[src/rtl/ctrl_sequencer.sv]
// Multi-cycle instruction sequencer for the 16-bit MSP-style datapath: handshakes
// instructions from fetch, decodes, steps EXEC/WB and resolves jump conditions.
module ctrl_sequencer #(
   parameter int unsigned      REG_AW    = 4,
   parameter int unsigned      OP_W      = 5,
   parameter int unsigned      PC_W      = 16,
   parameter int unsigned      OFF_SHIFT = 1,
   parameter logic [OP_W-1:0]  NOP_CODE  = OP_W'(5'h1F),
   parameter int unsigned      CNT_W     = 16
) (
   input  logic              clk,
   input  logic              rst,
   input  logic [15:0]       instruction,
   input  logic              inst_valid,
   output logic              inst_ready,
   input  logic [3:0]        flags,
   input  logic              alu_busy,
   output logic              en_pc_2,
   output logic              pc_inc,
   output logic              branch_en,
   output logic [PC_W-1:0]   pc_offset,
   output logic              wr_en,
   output logic [REG_AW-1:0] src_reg,
   output logic [REG_AW-1:0] dst_reg,
   output logic [REG_AW-1:0] wr_reg,
   output logic [OP_W-1:0]   op_code,
   output logic [3:0]        addr_mode,
   output logic              illegal_inst,
   output logic [4:0]        fsm_state,
   output logic [CNT_W-1:0]  retired_cnt
);

   typedef enum logic [4:0] {
      S_IDLE   = 5'b00001,
      S_FETCH  = 5'b00010,
      S_DECODE = 5'b00100,
      S_EXEC   = 5'b01000,
      S_WB     = 5'b10000
   } state_t;

   state_t              state_q, state_d;
   logic [15:0]         instr_q;
   logic [OP_W-1:0]     op_q;
   logic [REG_AW-1:0]   src_q, dst_q, wr_q;
   logic [3:0]          am_q;
   logic [PC_W-1:0]     off_q;
   logic [2:0]          cond_q;
   logic                jump_q, wb_q;
   logic [CNT_W-1:0]    cnt_q;

   logic                capture, latch_fields, cnt_inc;

   logic [3:0]          opc;
   logic [5:0]          sg;
   logic                dec_legal, dec_jump, dec_wb;
   logic [OP_W-1:0]     dec_op;
   logic [REG_AW-1:0]   dec_src, dec_dst, dec_wr;
   logic [3:0]          dec_am;
   logic [PC_W-1:0]     dec_off;
   logic [2:0]          dec_cond;
   logic                taken;

   // Combinational decode of the captured word; results are latched on DECODE exit.
   always_comb begin
      opc       = instr_q[15:12];
      sg        = instr_q[11:6];
      dec_legal = 1'b0;
      dec_jump  = 1'b0;
      dec_wb    = 1'b0;
      dec_op    = NOP_CODE;
      dec_src   = '0;
      dec_dst   = '0;
      dec_wr    = '0;
      dec_am    = '0;
      dec_off   = '0;
      dec_cond  = '0;
      if (opc >= 4'd4) begin
         dec_legal = 1'b1;
         dec_op    = OP_W'(opc - 4'd4);
         dec_src   = REG_AW'(instr_q[11:8]);
         dec_dst   = REG_AW'(instr_q[3:0]);
         dec_wr    = REG_AW'(instr_q[3:0]);
         dec_am    = instr_q[7:4];
         dec_wb    = (opc != 4'h9) && (opc != 4'hB);
      end else if (opc == 4'h1) begin
         dec_legal = 1'b1;
         dec_dst   = REG_AW'(instr_q[3:0]);
         dec_wr    = REG_AW'(instr_q[3:0]);
         case (sg)
            6'd0:  begin dec_op = OP_W'(5'h10); dec_wb = 1'b1; end
            6'd1:  begin dec_op = OP_W'(5'h11); dec_wb = 1'b1; end
            6'd2:  begin dec_op = OP_W'(5'h12); dec_wb = 1'b1; end
            6'd4:  begin dec_op = OP_W'(5'h13); dec_wb = 1'b1; end
            6'd5:  begin dec_op = OP_W'(5'h14); dec_wb = 1'b1; end
            6'd6:  begin dec_op = OP_W'(5'h15); dec_wb = 1'b1; end
            6'd8, 6'd9: begin
               dec_op  = (sg == 6'd8) ? OP_W'(5'h16) : OP_W'(5'h17);
               dec_src = REG_AW'(instr_q[3:0]);
               dec_dst = '0;
               dec_wr  = '0;
            end
            6'd10: dec_op = OP_W'(5'h18);
            6'd12: dec_op = OP_W'(5'h19);
            default: begin
               dec_legal = 1'b0;
               dec_dst   = '0;
               dec_wr    = '0;
            end
         endcase
      end else if (opc == 4'h2 || opc == 4'h3) begin
         dec_legal = 1'b1;
         dec_jump  = 1'b1;
         dec_cond  = {instr_q[12], instr_q[11:10]};
         dec_off   = PC_W'($signed(instr_q[9:0])) << OFF_SHIFT;
      end
   end

   // flags = {V,N,C,Z}
   always_comb begin
      taken = 1'b0;
      case (cond_q)
         3'b000: taken = ~flags[0];
         3'b001: taken =  flags[0];
         3'b010: taken = ~flags[1];
         3'b011: taken =  flags[1];
         3'b100: taken =  flags[2];
         3'b101: taken = ~(flags[2] ^ flags[3]);
         3'b110: taken =   flags[2] ^ flags[3];
         default: taken = 1'b1;
      endcase
   end

   always_comb begin
      state_d      = state_q;
      inst_ready   = 1'b0;
      en_pc_2      = 1'b0;
      pc_inc       = 1'b0;
      branch_en    = 1'b0;
      wr_en        = 1'b0;
      illegal_inst = 1'b0;
      op_code      = NOP_CODE;
      capture      = 1'b0;
      latch_fields = 1'b0;
      cnt_inc      = 1'b0;
      case (state_q)
         S_IDLE: state_d = S_FETCH;
         S_FETCH: begin
            inst_ready = 1'b1;
            if (inst_valid) begin
               capture = 1'b1;
               state_d = S_DECODE;
            end
         end
         S_DECODE: begin
            en_pc_2 = 1'b1;
            pc_inc  = 1'b1;
            if (dec_legal) begin
               latch_fields = 1'b1;
               state_d      = S_EXEC;
            end else begin
               illegal_inst = 1'b1;
               state_d      = S_FETCH;
            end
         end
         S_EXEC: begin
            op_code = jump_q ? NOP_CODE : op_q;
            if (!alu_busy) begin
               if (jump_q) begin
                  branch_en = taken;
                  pc_inc    = taken;
                  cnt_inc   = 1'b1;
                  state_d   = S_FETCH;
               end else begin
                  state_d = S_WB;
               end
            end
         end
         S_WB: begin
            op_code = op_q;
            wr_en   = wb_q;
            cnt_inc = 1'b1;
            state_d = S_FETCH;
         end
         default: state_d = S_IDLE;
      endcase
   end

   always_ff @(posedge clk or negedge rst) begin
      if (!rst) begin
         state_q <= S_IDLE;
         instr_q <= '0;
         op_q    <= NOP_CODE;
         src_q   <= '0;
         dst_q   <= '0;
         wr_q    <= '0;
         am_q    <= '0;
         off_q   <= '0;
         cond_q  <= '0;
         jump_q  <= 1'b0;
         wb_q    <= 1'b0;
         cnt_q   <= '0;
      end else begin
         state_q <= state_d;
         if (capture) instr_q <= instruction;
         if (latch_fields) begin
            op_q   <= dec_op;
            src_q  <= dec_src;
            dst_q  <= dec_dst;
            wr_q   <= dec_wr;
            am_q   <= dec_am;
            off_q  <= dec_off;
            cond_q <= dec_cond;
            jump_q <= dec_jump;
            wb_q   <= dec_wb;
         end
         if (cnt_inc) cnt_q <= cnt_q + CNT_W'(1);
      end
   end

   assign src_reg     = src_q;
   assign dst_reg     = dst_q;
   assign wr_reg      = wr_q;
   assign addr_mode   = am_q;
   assign pc_offset   = off_q;
   assign fsm_state   = state_q;
   assign retired_cnt = cnt_q;

endmodule

[config.mk]
export PLATFORM = asap7
export DESIGN_NAME = ctrl_sequencer
export DESIGN_NICKNAME = d
export VERILOG_FILES = /design/src/rtl/ctrl_sequencer.sv
export SDC_FILE = /design/constraint.sdc
export NUM_CORES = 1
export LEC_CHECK = 0
export BUFFER_PORTS_ARGS = -buffer_cell BUFx4_ASAP7_75t_R
export CAP_MARGIN = 10
export CORE_MARGIN = 1.5
export CORE_UTILIZATION = 40
export CORNER = BC
export CTS_CLUSTER_DIAMETER = 40
export DETAILED_ROUTE_END_ITERATION = 6
export GPL_ROUTABILITY_DRIVEN = 0
export GPL_TIMING_DRIVEN = 0
export HOLD_SLACK_MARGIN = 10.0
export PLACE_DENSITY = 0.6
export SYNTH_ARGS = -nofsm -noshare
export SYNTH_HDL_FRONTEND = slang
export SYNTH_SLANG_ARGS = --single-unit
[constraint.sdc]
# times in ps, capacitances in fF
create_clock -name clk -period 343 [get_ports clk]
set_input_delay 68.6 -clock clk [delete_from_list [all_inputs] [get_ports clk]]
set_output_delay 68.6 -clock clk [all_outputs]
set_load 3 [all_outputs]
# Yosys cells after proc, flatten, opt, wreduce, memory -nomap -nowiden
# Index checks and enable logic that the tools add are counted.
[totals] ff_bits=75 latchBits=0 ram_bits=0 mem_bits_ro=0 wordCells=105 memories=0
[op_classes] addsub=2 multipliers=0 div=0 n_lt_le_gt_ge=1 n_eq_ne=27 shift=0 n_mux=50 bitwise_logic=4 n_reduce_logical=10
[ops] operator="2-to-1 mux 16 bit" count=3
[ops] operator="2-to-1 mux 4 bit" count=9
[ops] operator="one-hot mux 4 bit (9 select lines)" count=1
[ops] operator="2-to-1 mux 5 bit" count=5
[ops] operator="equality test 6 x 4 -> 1 bit (second input constant)" count=4
[ops] operator="2-to-1 mux 1 bit" count=24
[ops] operator="one-hot mux 5 bit (4 select lines)" count=1
[ops] operator="equality test 6 x 3 -> 1 bit (second input constant)" count=3
[ops] operator="adder 16 x 1 -> 16 bit (second input constant)" count=1
[ops] operator="one-hot mux 5 bit (2 select lines)" count=1
[ops] operator="OR reduction 10 bit" count=1
[ops] operator="equality test 3 bit (second input constant)" count=3
[ops] operator="2-to-1 mux 3 bit" count=3
[ops] operator="equality test 4 x 2 -> 1 bit (second input constant)" count=2
[ops] operator="inequality test 4 bit (second input constant)" count=2
[ops] operator="OR reduction 8 bit" count=1
[ops] operator="one-hot mux 1 bit (7 select lines)" count=1
[ops] operator="equality test 3 x 2 -> 1 bit (second input constant)" count=2
[ops] operator="equality test 6 x 1 -> 1 bit (second input constant)" count=1
[ops] operator="equality test 6 x 2 -> 1 bit (second input constant)" count=1
[ops] operator="logical NOT 6 bit" count=1
[ops] operator="OR reduction 6 bit" count=1
[ops] operator="equality test 5 x 1 -> 1 bit (second input constant)" count=1
[ops] operator="equality test 5 x 2 -> 1 bit (second input constant)" count=1
[ops] operator="other kinds (16)" count=21

# Logic depth before layout (Yosys ltp)
# Gate-level depths: netlist (run 1).
[depth] depth_word=7 mapped_depth=8 ltp_nobuf=6

# Worst setup path before layout (run 1)
# OpenSTA, ideal clock, no wires.
[synth_path] path_kind="register to output" start="reg instr_q[10]" end="out illegal_inst" arrival_ps=166.4 slack_ps=108.0 stages_incl_launch_ff=5 cell_sequence="DFFASRHQNx1 -> OA211x2 -> NAND3x1 -> OR2x2 -> AND4x1"
[synth_via] elab_chain_cells=7 word_cells_on_any_way=16
[synth_lines] element="start, declared" line="42" source="logic [15:0] instr_q;"
[synth_lines] element="start signal, assigned" line="204" source="if (capture) instr_q <= instruction;"
[synth_lines] element="equality test 6 x 4 -> 1 bit, or another cell as far along" line="89" source="case (sg)"
[synth_lines] element="OR reduction 10 bit (no source line) (*)"
[synth_lines] element="2-to-1 mux 1 bit (*)" line="89"
[synth_lines] element="2-to-1 mux 1 bit (*)" line="85" source="end else if (opc == 4'h1) begin"
[synth_lines] element="2-to-1 mux 1 bit (*)" line="77" source="if (opc >= 4'd4) begin"
[synth_lines] element="2-to-1 mux 1 bit (*)" line="157" source="if (dec_legal) begin"
[synth_lines] element="2-to-1 mux 1 bit (*)" line="145" source="case (state_q)"
[synth_lines] element="end, declared" line="28" source="output logic illegal_inst,"
# Every way passes the cells marked *; elsewhere a longest branch is shown, timed or not.

# Worst setup path after layout (run 1)
# Ends and elaborated chain as after synthesis.

==> flow_summary.yaml, run 1 <==
status:
  status: "completed"
routing:
  vias: 3894
  viasPerCell: 6.22
  ant_nets: 0
  drc: 0
  drtIter0Drc: 81
  drt-pass1-iter-count: 4
  totalWireLength_um: 1160
  wire_per_inst_um: 1.85
timing:
  rsz0062_at_grt: "no"
  finClkSkew_ps: 3.24
  max_freq_mhz: 3200
  tns_ps: 0
  maxSlewViolCount: 0
  final_hold_viol_count: 0
  maxSlewHeadroom: 0.530
  period_share: 0.910
  finalCriticalPeriod_ps: 312
  finalSetupViolCount: 0
  max_slew.worst_pin.slew_ps: 150
floorplan:
  rows: 42
  coreArea_um2: 132
  die_w_um: 14.7
  die_h_um: 14.7
  initial_core_util: 0.413
  pin_count: 88
  design.die.area_um2: 215
synthesis:
  synth-xor-area-share: 0.0545
  synth_top_area_cell: "DFFASRHQNx1"
  synthSimpleGateAreaFrac: 0.186
  synth-seq-cells: 69
  synth_top_area_frac: 0.481
  ys.flop_type: "DFFASRHQNx1"
  synth_area_um2: 54.4
  syn_avg_cell_area_um2: 0.146
  synth_comb_area_leader: "simple AND/OR/NAND/NOR gates"
  synthArstFlopShare: 1.00
  yosysSeqAreaShare: 0.481
  yosysMostFrequentCell: "DFFASRHQNx1"
  synthCells: 372
  synthTopCellsByCount: "DFFASRHQNx1 (69), INVx1 (53), AO21x1 (32)"
  yosysWarningCount: 1
  synth_compound_area_frac: 0.177
  synth-adder-area-share: 0
  synth_cell_types: 37
  synth.top_cells.by_area: "DFFASRHQNx1 (48%), AO21x1 (5.2%), INVx1 (4.3%)"
critical_path:
  cp.required_ps: 274
  worst-setup-path-type: "flip-flop to output port"
  worstPathArrival_ps: 244
  worst_setup_path_end_kind: "output port"
  reg2reg_slack_ps: 122
  r2r-start: "instr_q[10]"
  r2r_cells: 6
  reg2reg_to: "src_reg[2]"
  crit_fanout: 7
  critPathLaunchType: "flip-flop"
power:
  peakVddDrop_mv: 5.47
  clockPowerShare: 0.168
  power_density_nw_per_um2: 21200
  p_switching_w: 0.000566
  power_frac_seq: 0.347
  p_int_w: 0.000929
  combPwrFrac: 0.485
  p_sw_frac: 0.379
  power.leakage_nw: 38.5
placement:
  placed_cell_area_um2: 68.6
  dp_hpwl_um: 894
  port_buffers: 86
cts:
  cts.clk_slew.worst_paths_ps: 17
  cts_buffers: 9
  holdBufCountCts: 0
  clockBufferDepth: 2
  h-tree-depth: 3
  cts-resized-gates: 0
  cts_root_buf: "BUFx4"
  cts_sinks: 69
  cts_tree: "done"
  cts_setup_buffers: 0
  clk-insertion-delay-late_ps: 47
grt:
  overflow: 0
  first_global_vias: 3573
  grt.total_usage: 0.0683
  grt_pass1_wl_um: 1850
  grt_max_degree: 70
final_layout:
  antenna_cells: 0
  fin_nets: 561
  final_util: 0.536
  area_delta_synth_final_pct: 29.9
  regArea_um2: 26.2
  n_fill_cell: 748
  drive_above_1_share: 0.343
  multi_input_area_um2: 22.7
  design_area_um2: 70.6
job:
  drv_cap: 0
worst_hold_path:
  hp-class: "input port to flip-flop"
  min_to: "instr_q[8]"
  min_from: "instruction[8]"
  hold_depth: 2
==> power groups by stage <==
stage	Sequential, W	Combinational [W]	Clock [W]
4_1_cts	0.000520	0.000730	0.000256
3_3_place_gp	0.000526	0.000725	0
2_1_floorplan	0.000512	0.000538	0
6_report	0.000519	0.000724	0.000251
3_5_place_dp	0.000527	0.000729	0
5_1_grt	0.000527	0.000760	0.000265
==> cell usage in the layout, fill, tap and decap left out, types with 13 or more instances in the layout <==
cell         instances
AO21x1              32
BUFx2               23
BUFx4               95
DFFASRHQNx1         69
INVx1               53
NAND2x1             15
NOR2x1              22
OAI22x1             13
OR3x1               21
TIEHIx1             69
==> layout make-up <==
class	instances	area share
Sequential cell	69	0.371
Multi-Input combinational cell	213	0.322
Timing Repair Buffer	86	0.124
Tie cell	70	0.0434
Buffer	32	0.0407
Inverter	56	0.0357
Tap cell	84	0.0347
Clock buffer	15	0.0275
Clock inverter	1	0.00145
==> worst max-delay path, cell delays in order (launching register included) <==
cell and delay (ps):
DFFASRHQNx1 61, OA211x2 43, NAND3x1 20, OR2x2 23, AND4x1 26, BUFx4 22
==> how the worst max path moves through the flow <==
stage | from | to | slack, ps | cells after the start
2_1_floorplan | instr_q[10] | illegal_inst | 108 | 4
3_3_place_gp | flags[2] | pc_inc | 78 | 7
3_5_place_dp | flags[2] | pc_inc | 77 | 7
4_1_cts | instr_q[10] | illegal_inst | 29 | 5
5_1_grt | instr_q[10] | illegal_inst | 22 | 5
6_report | instr_q[10] | illegal_inst | 31 | 5
==> cells by family after synthesis <==
logic type	count (synthesis)
buffers and inverters	88
XOR/XNOR	18
AND/OR/NAND/NOR	108
AO/OA/AOI/OAI	87
flip-flops	69
other	2
==> metrics by stage <==
step                      hold WS, ps  total power [W]  setup slack (ps)  cells
after global placement           38.0          0.00125              78.1    610
after detailed placement         38.4          0.00126              76.9    610
after CTS                        36.7          0.00151              29.0    626
after global routing             35.1          0.00155              22.0    626
final                            38.5          0.00149              30.8    626
after floorplan                  36.9          0.00105               108    440
==> per-layer routing <==
layer	GRT usage	routed length, µm
M3	0.136	565
M6	0	0
M5	0.0227	42
M2	0.148	445
M4	0.0272	106
M7	0	0
Power figures use the tool's default switching activity.
==> inputs of run 2 (changes only) <==
--- a/config.mk
+++ b/config.mk
@@ -5,7 +5,7 @@
 export SDC_FILE = /design/constraint.sdc
 export NUM_CORES = 1
 export LEC_CHECK = 0
-export BUFFER_PORTS_ARGS = -buffer_cell BUFx4_ASAP7_75t_R
+export BUFFER_PORTS_ARGS = -buffer_cell BUFx2_ASAP7_75t_R
 export CAP_MARGIN = 10
 export CORE_MARGIN = 1.5
 export CORE_UTILIZATION = 40
@@ -14,8 +14,8 @@
 export DETAILED_ROUTE_END_ITERATION = 6
 export GPL_ROUTABILITY_DRIVEN = 0
 export GPL_TIMING_DRIVEN = 0
-export HOLD_SLACK_MARGIN = 10.0
 export PLACE_DENSITY = 0.6
+export SETUP_SLACK_MARGIN = 10.0
 export SYNTH_ARGS = -nofsm -noshare
 export SYNTH_HDL_FRONTEND = slang
 export SYNTH_SLANG_ARGS = --single-unit
==> flow_summary.yaml, run 2 (synthesis gave the netlist of run 1 again) <==
routing:
  wl_m2_um: 454
  drt-pass1-iter-count: 4
  wl_m4_um: 91
  drtIter0Drc: 100
  m3_length_um: 599
  vias: 3831
  wire_per_inst_um: 1.91
  viasPerCell: 6.14
  ant_nets: 0
  drc: 0
  totalWireLength_um: 1190
grt:
  first_global_vias: 3614
  grt.total_usage: 0.0697
  overflow: 0
  grt_pass1_wl_um: 1900
  grt_max_degree: 70
placement:
  dp_slack_ps: 82.2
  dp_hpwl_um: 906
  port_buffers: 86
cts:
  cts-resized-gates: 0
  clk-insertion-delay-late_ps: 46
  holdBufCountCts: 0
  cts.clk_slew.worst_paths_ps: 16
  cts_tree: "done"
  cts_buffers: 9
  h-tree-depth: 3
  cts_sinks: 69
  cts_root_buf: "BUFx4"
  clockBufferDepth: 2
  cts_setup_buffers: 0
final_layout:
  fin_nets: 561
  antenna_cells: 0
  area_delta_synth_final_pct: 24.4
  n_fill_cell: 750
  drive_above_1_share: 0.341
  layout_commonest_cell: "BUFx2"
  mostFrequentLayoutCells: "BUFx2 (108), DFFASRHQNx1 (69), TIEHIx1 (69)"
timing:
  finalCriticalPeriod_ps: 310
  finClkSkew_ps: 2.43
  finalSetupViolCount: 0
  max_freq_mhz: 3230
  final_hold_viol_count: 0
  max_slew.worst_pin.slew_ps: 272
  maxSlewHeadroom: 0.150
  period_share: 0.904
  rsz0062_at_grt: "no"
  fin_ws_ps: 33.0
  maxSlewViolCount: 0
  tns_ps: 0
floorplan:
  rows: 42
  die_w_um: 14.7
  design.die.area_um2: 215
  initial_core_util: 0.413
  coreArea_um2: 132
  die_h_um: 14.7
  pin_count: 88
critical_path:
  cp_num_buf_inv: 1
  worst-setup-path-type: "flip-flop to output port"
  cpMaxStageDelayCell: "DFFASRHQNx1"
  worst_path_largest_cell_delay_ps: 61
  cp.required_ps: 274
  crit_fanout: 7
  worstPathArrival_ps: 241
  critPathLaunchType: "flip-flop"
  path_cells: "OA211x2, NAND3x1, OR2x2, AND4x1, BUFx2"
  worst_setup_path_end_kind: "output port"
  cp_top_family: "simple AND/OR/NAND/NOR gates"
power:
  power.total_w: 0.00141
  peakVddDrop_mv: 4.52
  power_density_nw_per_um2: 20800
  power.leakage_nw: 34.3
job:
  drv_cap: 0
status:
  status: "completed"
worst_hold_path:
  hp-class: "input port to flip-flop"
[run 2: cell types whose count changed in the layout (fill, tap and decap cells not counted)]
cell    delta
BUFx4     -86
BUFx2     +85
BUFx12     -3
BUFx8      +2
INVx3      +1
INVx5      -1
[run 2: final cells by class]
| type | instances | area, µm² | area share |
|---|---|---|---|
| Sequential cell | 69 | 26.2 | 0.387 |
| Multi-Input combinational cell | 213 | 22.7 | 0.336 |
| Timing Repair Buffer | 86 | 6.27 | 0.0927 |
| Tie cell | 70 | 3.06 | 0.0453 |
| Buffer | 32 | 2.87 | 0.0425 |
| Inverter | 56 | 2.52 | 0.0373 |
| Tap cell | 84 | 2.45 | 0.0362 |
| Clock buffer | 13 | 1.52 | 0.0224 |
| Clock inverter | 1 | 0.0729 | 0.00108 |
[run 2: routing by layer]
layer | vias up | GRT usage | share of wire
M7 | - | 0 | 0
M6 | 0 | 0 | 0
M5 | 0 | 0.0250 | 0.037
M4 | 56 | 0.0245 | 0.077
M3 | 201 | 0.141 | 0.50
M2 | 2098 | 0.150 | 0.38
M1 | 1476 | - | -
[run 2: path summary, 6_finish.rpt]
check	startpoint	to	depth (start not counted)	slack [ps]
min reg2reg	wr_reg[2]	wr_reg[2]	1	38
max in group asynchronous	rst	op_q[2]	1	193
max reg2reg	fsm_state[1]	pc_offset[8]	6	119
min in group asynchronous	rst	fsm_state[1]	1	58
max	instr_q[10]	illegal_inst	5	33
min	instruction[4]	instr_q[4]	2	33
[run 2: stage by stage]
stage,hold slack (ps),utilization,std cells,area [µm²]
after floorplan,36.9,-,440,57.3
after global placement,38.0,0.502,610,66.0
after detailed placement,38.2,0.502,610,66.0
after CTS,31.8,0.514,624,67.6
after global routing,29.9,0.514,624,67.6
final,33.4,0.514,624,67.6
[run 2: power breakdown]
group | switching [W] | internal [W] | leakage [nW]
registers | 0.000100 | 0.000420 | 7.76
clock network | 0.000102 | 0.000107 | 1.23
logic | 0.000361 | 0.000316 | 25.3
total | 0.000563 | 0.000843 | 34.3
==> inputs of run 3 (changes only) <==
==> constraint.sdc (replaced) <==
# times in ps, capacitances in fF
create_clock -name clk -period 310 [get_ports clk]
set_input_delay 62 -clock clk [delete_from_list [all_inputs] [get_ports clk]]
set_output_delay 62 -clock clk [all_outputs]
set_load 3 [all_outputs]
==> flow_summary.yaml, run 3 (synthesis gave the netlist of run 1 again) <==
power:
  power.leakage_nw: 34.6
  peakVddDrop_mv: 5.01
  p_switching_w: 0.000629
  power_frac_seq: 0.364
  p_sw_frac: 0.400
  power_density_nw_per_um2: 23100
  clockPowerShare: 0.147
  p_int_w: 0.000942
  combPwrFrac: 0.489
  power.total_w: 0.00157
routing:
  drc: 0
  totalWireLength_um: 1190
  wire_per_inst_um: 1.91
  drtIter0Drc: 97
  viasPerCell: 6.12
  ant_nets: 0
  drt-pass1-iter-count: 4
  vias: 3828
final_layout:
  mostFrequentLayoutCells: "BUFx2 (104), DFFASRHQNx1 (69), TIEHIx1 (69)"
  drive_above_1_share: 0.344
  area_delta_synth_final_pct: 24.9
  fin_nets: 562
  regArea_um2: 26.2
  layout_commonest_cell: "BUFx2"
  antenna_cells: 0
  n_fill_cell: 757
  multi_input_area_um2: 22.8
  final_util: 0.516
floorplan:
  die_h_um: 14.7
  coreArea_um2: 132
  rows: 42
  initial_core_util: 0.413
  design.die.area_um2: 215
  pin_count: 88
  die_w_um: 14.7
cts:
  cts_buffers: 9
  cts_tree: "done"
  cts_sinks: 69
  cts.clk_slew.worst_paths_ps: 16
  h-tree-depth: 3
  cts_root_buf: "BUFx4"
  clk-insertion-delay-late_ps: 46
  clockBufferDepth: 2
placement:
  dp_hpwl_um: 906
  port_buffers: 86
timing:
  rsz0062_at_grt: "no"
  maxSlewHeadroom: 0.152
  period_share: 0.941
  finalCriticalPeriod_ps: 292
  finalSetupViolCount: 0
  final_hold_viol_count: 0
  tns_ps: 0
  finClkSkew_ps: 2.45
  maxSlewViolCount: 0
  max_freq_mhz: 3430
  max_slew.worst_pin.slew_ps: 272
grt:
  overflow: 0
  grt_max_degree: 70
  first_global_vias: 3622
  grt.total_usage: 0.0699
  grt_pass1_wl_um: 1900
critical_path:
  crit_fanout: 7
  worst-setup-path-type: "flip-flop to output port"
  cp.required_ps: 248
  critPathLaunchType: "flip-flop"
  worst_setup_path_end_kind: "output port"
  worstPathArrival_ps: 230
status:
  status: "completed"
job:
  drv_cap: 0
worst_hold_path:
  hp-class: "input port to flip-flop"
==> run 3: cell types whose count changed in the layout (fill, tap and decap cells not counted), sizes merged <==
cell,previous run,this run
BUF,131,132
==> run 3: path summary, 6_finish.rpt <==
kind | startpoint | end | slack (ps) | cells after the start
worst max-delay path | instr_q[11] | illegal_inst | 18 | 6
worst min-delay path | instruction[4] | instr_q[4] | 27 | 2
worst max register to register | fsm_state[1] | pc_offset[8] | 86 | 6
worst min register to register | wr_reg[2] | wr_reg[2] | 38 | 1
max in group asynchronous | rst | op_q[2] | 167 | 1
min in group asynchronous | rst | fsm_state[1] | 51 | 1
==> run 3: stage by stage <==
step	instances	hold WS [ps]	setup WS (ps)	cell area (µm²)
2_1_floorplan	440	36.2	81.6	57.3
3_3_place_gp	610	38.0	58.7	66.0
3_5_place_dp	610	38.2	57.3	66.0
4_1_cts	625	25.2	10.3	67.7
5_1_grt	625	23.3	9.65	67.9
6_report	625	26.8	18.1	67.9
==> run 3: power groups by stage <==
stage                     clock, W  sequential [W]  combinational, W
after global placement           0        0.000582          0.000746
after floorplan                  0        0.000567          0.000595
final                     0.000231        0.000572          0.000767
after detailed placement         0        0.000585          0.000752
after global routing      0.000245        0.000580          0.000805
after CTS                 0.000236        0.000572          0.000762
==> run 3: worst max-delay path, cell delays in order, from the launching register on <==
cell and delay, ps:
DFFASRHQNx1 40, BUFx3 20, OA211x2 37, NAND3x2 18
OR2x2 22, AND4x1 26, BUFx2 19
==> run 3: metal layers <==
metal	wire length, µm	up-vias	share of wire	track usage
M3	603	182	0.51	0.142
M7	0	-	0	0
M1	-	1477	-	-
M4	89	56	0.075	0.0245
M5	44	0	0.037	0.0250
M6	0	0	0	0
M2	457	2113	0.38	0.150
==> run 3: layout make-up <==
cell class,instances,area share
tap,84,0.0361
tie,70,0.0451
multi-input combinational,213,0.336
buffer,32,0.0432
inverter,56,0.0371
clock inverter,1,0.00107
clock buffer,13,0.0223
timing repair buffer,87,0.0936
sequential,69,0.385
==> run 3: timing repair <==
| action | in CTS | in global routing |
|---|---|---|
| hold buffers | 0 | 0 |
| pin swaps | 0 | 1 |
| gates resized for setup | 0 | 5 |
| setup buffers | 1 | 0 |
| endpoints found under the setup margin | 1 | 1 |
